File: config.mk
export PLATFORM = asap7
export DESIGN_NAME = game_flow_ctrl_flat
export DESIGN_NICKNAME = d
export VERILOG_FILES = /design/src/rtl/game_flow_ctrl_if.sv /design/src/rtl/game_flow_ctrl.sv /design/src/flat_wrapper.sv
export SDC_FILE = /design/constraint.sdc
export NUM_CORES = 1
export LEC_CHECK = 0
export ABC_AREA = 1
export ABC_CLOCK_PERIOD_IN_PS = 760
export BUFFER_PORTS_ARGS = -buffer_cell BUFx2_ASAP7_75t_R
export CAP_MARGIN = 5
export CORE_MARGIN = 2
export CORE_UTILIZATION = 55
export CORNER = WC
export CTS_CLUSTER_DIAMETER = 20
export CTS_CLUSTER_SIZE = 14
export DETAILED_ROUTE_END_ITERATION = 10
export GPL_ROUTABILITY_DRIVEN = 0
export PLACE_DENSITY = 0.74
export REMOVE_ABC_BUFFERS = 1
export SETUP_SLACK_MARGIN = 40.0
export SLEW_MARGIN = 0
export SYNTH_ARGS = -nofsm -noshare
export SYNTH_HDL_FRONTEND = slang
export SYNTH_SLANG_ARGS = --single-unit
File: constraint.sdc
# times in ps, capacitances in fF
create_clock -name FrameClk -period 760 [get_ports FrameClk]
set_input_delay 0 -clock FrameClk [delete_from_list [all_inputs] [get_ports FrameClk]]
set_output_delay 0 -clock FrameClk [all_outputs]
set_load 2 [all_outputs]
File: src/rtl/game_flow_ctrl_if.sv
// Frame-rate signal bundle between the game sequencer and its input and delegate blocks.
interface game_flow_ctrl_if;
  logic        jumpBtn;
  logic        duckBtn;
  logic        collision;
  logic [1:0]  gameState;
  logic        jump;
  logic        duck;
  logic        newGame;
  logic [13:0] score;
  logic [2:0]  speedLevel;
  logic [13:0] hiScore;

  modport master (
    output jumpBtn, duckBtn, collision,
    input  gameState, jump, duck, newGame, score, speedLevel, hiScore
  );

  modport slave (
    input  jumpBtn, duckBtn, collision,
    output gameState, jump, duck, newGame, score, speedLevel, hiScore
  );
endinterface

File: src/rtl/game_flow_ctrl.sv
// Game sequencer: IDLE/RUN/DEAD flow, per-frame jump/duck/newGame commands, score and speed schedule.
// Optional best-score register enabled by defining GAME_HISCORE_EN.
module game_flow_ctrl #(
  parameter int unsigned SCORE_DIV    = 6,
  parameter int unsigned SPEED_STEP   = 100,
  parameter int unsigned MAX_SPEED    = 7,
  parameter int unsigned DEAD_HOLDOFF = 30
) (
  input logic            FrameClk,
  input logic            rst,
  game_flow_ctrl_if.slave io
);

  typedef enum logic [1:0] {
    IDLE = 2'b00,
    RUN  = 2'b10,
    DEAD = 2'b01,
    BAD  = 2'b11
  } state_t;

  localparam logic [15:0] DivLast   = 16'(SCORE_DIV - 1);
  localparam logic [15:0] StepLast  = 16'(SPEED_STEP - 1);
  localparam logic [15:0] HoldInit  = 16'(DEAD_HOLDOFF);
  localparam logic [2:0]  SpeedMax  = 3'(MAX_SPEED);
  localparam logic [13:0] ScoreMax  = 14'd9999;

  state_t      state, stateN;
  logic        jPrev;
  logic        jEdge;
  logic        jumpQ, jumpN;
  logic        duckQ, duckN;
  logic        newGameQ, newGameN;
  logic [13:0] scoreQ, scoreN;
  logic [2:0]  speedQ, speedN;
  logic [15:0] divCnt, divN;
  logic [15:0] stepCnt, stepN;
  logic [15:0] holdCnt, holdN;
`ifdef GAME_HISCORE_EN
  logic [13:0] hiQ, hiN;
`endif

  assign jEdge = io.jumpBtn & ~jPrev;

  always_comb begin
    stateN   = state;
    jumpN    = 1'b0;
    duckN    = 1'b0;
    newGameN = 1'b0;
    scoreN   = scoreQ;
    speedN   = speedQ;
    divN     = divCnt;
    stepN    = stepCnt;
    holdN    = holdCnt;
`ifdef GAME_HISCORE_EN
    hiN      = hiQ;
`endif
    case (state)
      IDLE: begin
        if (jEdge) begin
          stateN   = RUN;
          newGameN = 1'b1;
          scoreN   = '0;
          speedN   = '0;
          divN     = '0;
          stepN    = '0;
        end
      end
      RUN: begin
        // Collision wins the frame: no score step, no jump.
        if (io.collision) begin
          stateN = DEAD;
          holdN  = HoldInit;
`ifdef GAME_HISCORE_EN
          if (scoreQ > hiQ) hiN = scoreQ;
`endif
        end else begin
          jumpN = jEdge;
          duckN = io.duckBtn & ~io.jumpBtn;
          if (divCnt == DivLast) begin
            divN = '0;
            if (scoreQ != ScoreMax) begin
              scoreN = scoreQ + 14'd1;
              if (stepCnt == StepLast) begin
                stepN = '0;
                if (speedQ != SpeedMax) speedN = speedQ + 3'd1;
              end else begin
                stepN = stepCnt + 16'd1;
              end
            end
          end else begin
            divN = divCnt + 16'd1;
          end
        end
      end
      DEAD: begin
        if (holdCnt != '0) begin
          holdN = holdCnt - 16'd1;
        end else if (jEdge) begin
          stateN   = RUN;
          newGameN = 1'b1;
          scoreN   = '0;
          speedN   = '0;
          divN     = '0;
          stepN    = '0;
        end
      end
      default: begin
        stateN = IDLE;
        scoreN = '0;
        speedN = '0;
        divN   = '0;
        stepN  = '0;
        holdN  = '0;
`ifdef GAME_HISCORE_EN
        hiN    = '0;
`endif
      end
    endcase
  end

  always_ff @(posedge FrameClk) begin
    if (rst) begin
      state    <= IDLE;
      jPrev    <= 1'b1;
      jumpQ    <= 1'b0;
      duckQ    <= 1'b0;
      newGameQ <= 1'b0;
      scoreQ   <= '0;
      speedQ   <= '0;
      divCnt   <= '0;
      stepCnt  <= '0;
      holdCnt  <= '0;
`ifdef GAME_HISCORE_EN
      hiQ      <= '0;
`endif
    end else begin
      state    <= stateN;
      jPrev    <= io.jumpBtn;
      jumpQ    <= jumpN;
      duckQ    <= duckN;
      newGameQ <= newGameN;
      scoreQ   <= scoreN;
      speedQ   <= speedN;
      divCnt   <= divN;
      stepCnt  <= stepN;
      holdCnt  <= holdN;
`ifdef GAME_HISCORE_EN
      hiQ      <= hiN;
`endif
    end
  end

  assign io.gameState  = (state == BAD) ? IDLE : state;
  assign io.jump       = jumpQ;
  assign io.duck       = duckQ;
  assign io.newGame    = newGameQ;
  assign io.score      = scoreQ;
  assign io.speedLevel = speedQ;
`ifdef GAME_HISCORE_EN
  assign io.hiScore    = hiQ;
`else
  assign io.hiScore    = '0;
`endif

endmodule
File: src/flat_wrapper.sv
// flat-port wrapper written by rule: the top's interface ports become plain ports
module game_flow_ctrl_flat 
#(
  parameter int unsigned SCORE_DIV    = 6,
  parameter int unsigned SPEED_STEP   = 100,
  parameter int unsigned MAX_SPEED    = 7,
  parameter int unsigned DEAD_HOLDOFF = 30
)
  (FrameClk, rst, io_jumpBtn, io_duckBtn, io_collision, io_gameState, io_jump, io_duck, io_newGame, io_score, io_speedLevel, io_hiScore);
  game_flow_ctrl_if io_i ();
  input logic FrameClk;
  input logic rst;
  input wire logic [$bits(io_i.jumpBtn)-1:0] io_jumpBtn;
  input wire logic [$bits(io_i.duckBtn)-1:0] io_duckBtn;
  input wire logic [$bits(io_i.collision)-1:0] io_collision;
  output wire logic [$bits(io_i.gameState)-1:0] io_gameState;
  output wire logic [$bits(io_i.jump)-1:0] io_jump;
  output wire logic [$bits(io_i.duck)-1:0] io_duck;
  output wire logic [$bits(io_i.newGame)-1:0] io_newGame;
  output wire logic [$bits(io_i.score)-1:0] io_score;
  output wire logic [$bits(io_i.speedLevel)-1:0] io_speedLevel;
  output wire logic [$bits(io_i.hiScore)-1:0] io_hiScore;
  assign io_i.jumpBtn = io_jumpBtn;
  assign io_i.duckBtn = io_duckBtn;
  assign io_i.collision = io_collision;
  assign io_gameState = io_i.gameState;
  assign io_jump = io_i.jump;
  assign io_duck = io_i.duck;
  assign io_newGame = io_i.newGame;
  assign io_score = io_i.score;
  assign io_speedLevel = io_i.speedLevel;
  assign io_hiScore = io_i.hiScore;
  game_flow_ctrl #(.SCORE_DIV(SCORE_DIV), .SPEED_STEP(SPEED_STEP), .MAX_SPEED(MAX_SPEED), .DEAD_HOLDOFF(DEAD_HOLDOFF)) u_core (.FrameClk(FrameClk), .rst(rst), .io(io_i));
endmodule
==> flow_summary.yaml, run 1 <==
synthesis:
  synth.top_cells.by_area: "DFFHQNx1 28%, NAND2x1 14%, AOI21x1 11%"
  synth.yosys.seq_area_share: 0.276
  ys_seq_elements: 71
  yosys.area.top_type: "DFFHQNx1"
  synth_cell_types: 29
  avgSynthCellArea_um2: 0.112
  ys_warn_count: 1
  syn-cell-area_um2: 75.1
  syn_inst: 670
  synth_ff_type: "DFFHQNx1"
  yosysMostFrequentCell: "NAND2x1"
  synth_top_area_share: 0.276
  yosys-top-cells-count: "122 x NAND2x1, 92 x NOR2x1, 90 x INVx1"
  async_flop_share: 0
floorplan:
  die_width_um: 15.7
  std_cell_rows: 42
  die-area_um2: 246
  start_util: 0.570
  core_area_um2: 132
  fp.dieH_um: 15.7
  io_pins: 41
detailed_routing:
  first_iter_violations: 75
  drt_pass1_iterations: 4
  via_per_inst: 6.60
  drcViolationCount: 0
  wl_um: 1360
  wire_per_inst_um: 1.73
  postRouteAntennaNets: 0
  num_vias: 5161
min_path:
  hold_path.class: "in2reg"
  worstHoldPathCells: 5
critical_path:
  cp_data_required_time_ps: 826
  r2r_cells: 12
  worstPathMaxFanout: 28
  cp-start-kind: "register"
  arrival_ps: 711
  critPathKind: "reg2reg"
  worstSetupEndpointType: "register"
timing:
  tns_ps: 0
  period_share: 0.848
  fin_skew_ps: 7.06
  drv_slew: 0
  rsz0062_at_grt: "false"
  setup_ws_ps: 115
  timing.hold.ws_ps: 7.51
  fin_crit_ps: 645
  worstMarginPinSlew_ps: 253
  finalSetupViolCount: 0
  relSlewSlack: 0.208
  fmax_mhz: 1550
  hold_violations: 0
outcome:
  status: "completed"
final_layout:
  drive_above_1_share: 0.165
  final_cells: 782
  diodes: 0
  synthToLayoutAreaGrowth_pct: 5.85
  fin_nets: 700
  final_area_um2: 79.5
clock_tree:
  cts_max_path_buffers: 2
  cts_setup_buffers: 0
  clk_latency_ps: 93
  cts_tree: "done"
  root_buffer: "BUFx4"
  htree_levels: 3
  cts_made_buffers: 9
  path_clk_slew_ps: 34
  cts_sinks: 71
power:
  p_comb_frac: 0.448
  p_int_mw: 0.168
  ir_worst_vdd_mv: 2.75
  p_switching_mw: 0.131
  p_seq_frac: 0.365
  leakagePower_nw: 951
  powerDensity_mw_per_mm2: 3780
  power.share.switching: 0.436
  pwr-share-clk: 0.186
placement:
  preCtsSetupSlack_ps: 122
  hpwl_um: 983
  port-buffer-count: 26
  dp.cells: 758
  dpl_cell_area_um2: 77.2
global_routing:
  grt.total_usage: 0.0695
  grt_pass1_vias: 4942
  grt-ovfl-total: 0
  grt_max_degree: 31
  grt_pass1_wl_um: 2270
run:
  maxCapViolations: 0
==> cells in the final DEF (no fill, tap or decap), types with 2 or more instances in the layout <==
master / Yosys / final
INVx2: 2 / 2
BUFx2: 35 / 42
AND3x1: 20 / 20
AOI21x1: 73 / 73
OR3x1: 5 / 5
NOR3x1: 3 / 3
OAI22x1: 3 / 3
TIELOx1: 1 / 14
OA211x2: 4 / 4
OA21x2: 16 / 16
AOI22x1: 2 / 2
BUFx3: 3 / 2
OAI21x1: 51 / 51
NOR2x1: 92 / 92
NOR2x2: 2 / 2
BUFx4f: 1 / 2
DFFHQNx1: 71 / 71
AND2x2: 20 / 20
INVx1: 90 / 90
OR2x2: 4 / 4
NAND2x2: 4 / 4
NAND2x1: 122 / 122
AO21x1: 24 / 24
BUFx4: 0 / 9
XOR2x2: 6 / 6
NAND3x1: 11 / 11
==> state kept, by name (all words and copies together), names as in the netlist <==
register and flops:
u_core.io.jump 1, u_core.io.newGame 1, u_core.holdCnt 16, u_core.jPrev 1, u_core.state 2, u_core.io.speedLevel 3
u_core.io.score 14, u_core.stepCnt 16, u_core.divCnt 16, u_core.io.duck 1
==> per-stage QoR <==
step | total power, mW | utilization
floorplan | 0.230 | -
global placement | 0.246 | 0.587
detailed placement | 0.247 | 0.587
CTS | 0.301 | 0.604
global route | 0.312 | 0.604
finish | 0.300 | 0.604
==> area by class of cell <==
cell class                      count  area, um^2
Clock buffer                       14        1.50
Sequential cell                    71        20.7
Fill cell                         721        52.2
Timing Repair Buffer               42        3.09
Multi-Input combinational cell    465        47.0
Tie cell                           14       0.612
Inverter                           92        4.05
Tap cell                           84        2.45
==> power groups by stage <==
| stage | logic [mW] | registers, mW | clock network [mW] |
|---|---|---|---|
| 2_1_floorplan | 0.117 | 0.112 | 0 |
| 3_3_place_gp | 0.133 | 0.113 | 0 |
| 3_5_place_dp | 0.134 | 0.113 | 0 |
| 4_1_cts | 0.135 | 0.110 | 0.0567 |
| 5_1_grt | 0.142 | 0.110 | 0.0596 |
| 6_report | 0.135 | 0.110 | 0.0560 |
==> metal layers <==
| layer | GRT usage | wire length, um | vias up |
|---|---|---|---|
| M4 | 0.0171 | 79 | 37 |
| M1 | - | - | 2138 |
| M6 | 0 | 0 | 0 |
| M2 | 0.150 | 534 | 2814 |
| M3 | 0.147 | 710 | 170 |
| M5 | 0.0200 | 31 | 2 |
| M7 | 0 | 0 | - |
==> final timing paths <==
path / to / startpoint / slack, ps
setup reg to reg: u_core.stepCnt[0] / u_core.state[1] / 115
setup / recovery: u_core.stepCnt[0] / u_core.state[1] / 115
hold reg to reg: u_core.holdCnt[9] / u_core.holdCnt[9] / 86
hold / removal: u_core.io.score[0] / io_collision / 8
==> worst max-delay path, stage by stage (launching register included) <==
cell and delay [ps]:
DFFHQNx1 100, INVx2 35, NAND2x2 64, NOR2x1 32
NAND2x1 19, NOR2x1 32, INVx1 31, NAND2x1 35
BUFx3 102, INVx1 37, NAND2x1 67, NAND2x1 28
AOI21x1 22
==> cell families after synthesis <==
kind of cell / after synthesis / synth area share
xor+xnor: 6 / 0.0128
compound gates: 174 / 0.261
other cells: 1 / 0.000583
buf+inv: 133 / 0.0969
flops: 71 / 0.276
simple gates: 285 / 0.353
==> repair_timing <==
item / in CTS / in global routing
endpoints found under the setup margin: 0 / 0
hold endpoints to repair: 25 / 0
hold buffers: 10 / 0
gates resized for setup: 0 / 0
No activity file was read; power rests on OpenSTA's default activity.
==> inputs of run 2 (changes only) <==
ABC_CLOCK_PERIOD_IN_PS = 555   (was 760)
PLACE_DENSITY = 0.76   (was 0.74)
clock period = 555 ps   (was 760 ps; I/O delays follow)
==> run 2 against run 1 <==
Largest cell class unchanged. Largest power group unchanged. First-iteration DRC count up 35%. Clock skew is 0.44 ps lower. Clock-buffer cell count rose by 2. Design area is 2.6% higher. Core utilization up 1.5 points. Critical path depth decreased by 2.
==> flow_summary.yaml, run 2 (same netlist as run 1, synthesis figures left out) <==
outcome:
  status: "completed"
clock_tree:
  path_clk_slew_ps: 34
  cts_sinks: 71
  root_buffer: "BUFx4"
  cts_max_path_buffers: 2
  cts_tree: "done"
  clk_latency_ps: 93
  cts_made_buffers: 9
  htree_levels: 3
timing:
  rsz0062_at_grt: "false"
  fin_skew_ps: 6.63
  tns_ps: 0
  drv_slew: 0
  period_share: 0.893
  setup_ws_ps: 59.3
  worstMarginPinSlew_ps: 177
  timing.hold.ws_ps: 9.27
  fin_crit_ps: 496
  finalSetupViolCount: 0
  fmax_mhz: 2020
  relSlewSlack: 0.446
  hold_violations: 0
global_routing:
  grt_pass1_vias: 5030
  grt.total_usage: 0.0694
  grt-ovfl-total: 0
  grt_max_degree: 30
  grt_pass1_wl_um: 2270
critical_path:
  setup.worst_path.start: "u_core.io.score[0]"
  r2r_cells: 10
  worstSetupEndpointType: "register"
  cp_data_required_time_ps: 622
  crit_end: "u_core.io.score[8]"
  r2r_slack_ps: 59
  arrival_ps: 563
  critPathKind: "reg2reg"
  r2r_start: "u_core.io.score[0]"
  worstPathMaxFanout: 18
  regToRegEndpoint: "u_core.io.score[8]"
  cp-start-kind: "register"
placement:
  dpl_cell_area_um2: 77.8
  hpwl_um: 1020
  dp.cells: 766
  port-buffer-count: 26
  preCtsSetupSlack_ps: 21.0
detailed_routing:
  wire_per_inst_um: 1.69
  route.m3.wl_um: 683
  maxUsedRoutingLayer: "M5"
  wl_m2_um: 538
  drcViolationCount: 0
  first_iter_violations: 101
  m4_length_um: 103
  wl_um: 1350
  via_per_inst: 6.54
  drt_pass1_iterations: 3
  num_vias: 5233
  postRouteAntennaNets: 0
final_layout:
  fin_nets: 716
  final_cell_mix: "121 x NAND2x1, 92 x NOR2x1, 90 x INVx1, 73 x AOI21x1, 71 x DFFHQNx1"
  top_regs: "u_core.divCnt (16), u_core.holdCnt (16), u_core.stepCnt (16)"
  final_area_um2: 81.5
  synthToLayoutAreaGrowth_pct: 8.55
  final_common_cell: "NAND2x1"
  final_cells: 800
  drive_above_1_share: 0.187
  utilization: 0.619
  diodes: 0
floorplan:
  core_area_um2: 132
  start_util: 0.570
  fp.dieH_um: 15.7
  die_width_um: 15.7
  std_cell_rows: 42
  io_pins: 41
  die-area_um2: 246
power:
  powerDensity_mw_per_mm2: 5390
  leakagePower_nw: 995
  p_total_mw: 0.440
  ir_worst_vdd_mv: 4.20
min_path:
  hold_path.class: "in2reg"
run:
  maxCapViolations: 0
-- run 2: final cells by class --
cell class,count,area (um^2)
Fill cell,728,50.2
Multi-Input combinational cell,465,47.1
Sequential cell,71,20.7
Timing Repair Buffer,58,4.42
Inverter,92,4.05
Tap cell,84,2.45
Clock buffer,16,2.14
Tie cell,14,0.612
-- run 2: where the power goes --
part           switching, mW  internal (mW)
sequential            0.0115          0.138
combinational          0.130         0.0600
clock                 0.0426         0.0565
total                  0.184          0.255
-- run 2: layer usage --
metal	track usage	vias to the layer above
M2	0.154	2803
M7	0	-
M3	0.143	224
M5	0.0185	0
M4	0.0192	34
M1	-	2172
M6	0	0
-- run 2: worst min path at each step --
stage,startpoint,end,slack (ps),cells after the start
global route,io_duckBtn,u_core.io.duck,3,5
finish,io_duckBtn,u_core.io.duck,9,5
floorplan,rst,u_core.divCnt[6],-9,1
global placement,io_duckBtn,u_core.io.duck,31,2
CTS,io_duckBtn,u_core.io.duck,6,5
detailed placement,io_duckBtn,u_core.io.duck,33,2
-- run 2: worst max-delay path, stage by stage, from the launching register on --
cell and delay [ps]:
DFFHQNx1 91, NOR2x1 48, NAND2x1 36, INVx1 31, NAND2x1 23, NOR2x1 29, INVx1 29, NAND2x1 42
BUFx4 89, OAI21x1 27, AOI21x1 20
-- run 2: timing repair --
item,in CTS,in global routing
endpoints found under the hold margin,17,0
hold buffers,11,0
pin swaps,1,2
resized for setup,2,7
endpoints found under the setup margin,20,32
setup buffers,0,7
cloned,0,0
==> inputs of run 3 (changes only) <==
--- a/config.mk
+++ b/config.mk
@@ -19,3 +19,2 @@
 export PLACE_DENSITY = 0.76
-export REMOVE_ABC_BUFFERS = 1
 export SETUP_SLACK_MARGIN = 40.0
==> constraint.sdc (replaced) <==
# times in ps, capacitances in fF
create_clock -name FrameClk -period 555 [get_ports FrameClk]
set_input_delay 55.5 -clock FrameClk [delete_from_list [all_inputs] [get_ports FrameClk]]
set_output_delay 55.5 -clock FrameClk [all_outputs]
set_load 2 [all_outputs]
==> run 3 against run 2 <==
Core utilization is 0.87 points lower. Clock-buffer cell count decreased by 1. Wire length fell by 2.4%. Worst setup slack better by 8.8 ps. Die area stayed put. Sequential cell count did not move. First-iteration DRC count shrank 29%. Design area shrank 1.4%. Via count down 0.48%. Critical path depth stayed put. Non-clock buffer count fell by 12. Sequential share of layout area rose by 0.36 points.
==> flow_summary.yaml, run 3 (same netlist as run 1, synthesis figures left out) <==
outcome:
  status: "completed"
placement:
  hpwl_um: 1030
  port-buffer-count: 26
  preCtsSetupSlack_ps: 41.4
floorplan:
  die_width_um: 15.7
  core_area_um2: 132
  std_cell_rows: 42
  start_util: 0.570
  fp.dieH_um: 15.7
  io_pins: 41
  die-area_um2: 246
timing:
  worstMarginPinSlew_ps: 215
  period_share: 0.877
  fin_skew_ps: 6.13
  tns_ps: 0
  drv_slew: 0
  fmax_mhz: 2050
  timing.hold.ws_ps: 16.9
  rsz0062_at_grt: "true"
  relSlewSlack: 0.328
  fin_crit_ps: 487
  hold_violations: 0
  setup_ws_ps: 68.1
  finalSetupViolCount: 0
clock_tree:
  path_clk_slew_ps: 34
  cts_sinks: 71
  cts_tree: "done"
  cts_made_buffers: 9
  htree_levels: 3
  root_buffer: "BUFx4"
  clk_latency_ps: 93
  cts_max_path_buffers: 2
global_routing:
  grt_pass1_wl_um: 2230
  grt_max_degree: 33
  grt.total_usage: 0.0678
  grt_pass1_vias: 4934
  grt-ovfl-total: 0
critical_path:
  arrival_ps: 558
  cp_data_required_time_ps: 626
  worstSetupEndpointType: "register"
  worstPathMaxFanout: 11
  critPathKind: "reg2reg"
  cp-start-kind: "register"
final_layout:
  diodes: 0
  drive_above_1_share: 0.173
  synthToLayoutAreaGrowth_pct: 7.01
  final_common_cell: "NAND2x1"
  final_cell_mix: "122 x NAND2x1, 92 x NOR2x1, 89 x INVx1, 73 x AOI21x1, 71 x DFFHQNx1"
  top_regs: "u_core.divCnt (16), u_core.holdCnt (16), u_core.stepCnt (16)"
  fin_nets: 704
run:
  maxCapViolations: 0
min_path:
  hold_path.class: "in2reg"
detailed_routing:
  via_per_inst: 6.61
  route.m3.wl_um: 705
  num_vias: 5208
  wl_m2_um: 490
  postRouteAntennaNets: 0
  drcViolationCount: 0
  wire_per_inst_um: 1.68
  first_iter_violations: 72
  drt_pass1_iterations: 3
  wl_um: 1320
  m4_length_um: 95
power:
  ir_worst_vdd_mv: 2.51
  leakagePower_nw: 977
  powerDensity_mw_per_mm2: 5280
  p_total_mw: 0.424
## run 3: cell types whose count changed in the layout (fill, tap and decap cells not counted), moves of 2 or more
cell	before	now
BUFx2	51	40
BUFx3	6	4
BUFx6f	0	3
BUFx4	11	9
## run 3: critical path, stage by stage (launching register included)
cell      delay (ps)
DFFHQNx1          88
NOR2x1            43
NAND2x1           46
INVx1             31
NAND2x1           26
NOR2x1            26
INVx1             30
NAND2x1           39
BUFx3             62
OR3x1             56
AOI21x1           18
## run 3: final cells by class
class / instances / area, um^2
sequential: 71 / 20.7
fill: 735 / 51.3
clock inverter: 1 / 0.0729
multi-input combinational: 465 / 47.0
clock buffer: 15 / 1.75
tie: 14 / 0.612
timing repair buffer: 46 / 3.63
tap: 84 / 2.45
inverter: 92 / 4.07
## run 3: what timing repair did
action / 4_1_cts / 5_1_grt
hold buffers: 3 / 0
pin swaps: 0 / 1
hold endpoints to repair: 3 / 0
setup buffers: 0 / 2
gates resized for setup: 1 / 8
cloned: 0 / 0
endpoints found under the setup margin: 2 / 33
## run 3: per-stage QoR
step / utilization / cells / area [um^2]
floorplan: - / 683 / 75.6
global placement: 0.592 / 767 / 78.0
detailed placement: 0.592 / 767 / 78.0
CTS: 0.608 / 786 / 80.0
global route: 0.610 / 788 / 80.3
finish: 0.610 / 788 / 80.3
## run 3: power by group
part	internal [mW]	leakage, nW	total, mW	switching (mW)
sequential	0.138	181	0.150	0.0116
combinational	0.0589	766	0.188	0.128
clock	0.0441	31.0	0.0858	0.0416
total	0.241	977	0.424	0.181
## run 3: worst paths after layout
check / startpoint / endpoint / slack, ps / depth (start not counted)
max: u_core.io.score[0] / u_core.io.score[0] / 68 / 10
min: io_jumpBtn / u_core.io.jump / 17 / 3
max reg2reg: u_core.io.score[0] / u_core.io.score[0] / 68 / 10
min reg2reg: u_core.holdCnt[9] / u_core.holdCnt[9] / 89 / 1
## run 3: routing by layer
layer	vias up	part of all wire	GRT usage
M1	2148	-	-
M2	2781	0.37	0.145
M3	223	0.53	0.148
M4	56	0.072	0.0155
M5	0	0.022	0.0172
M6	0	0	0
M7	-	0	0
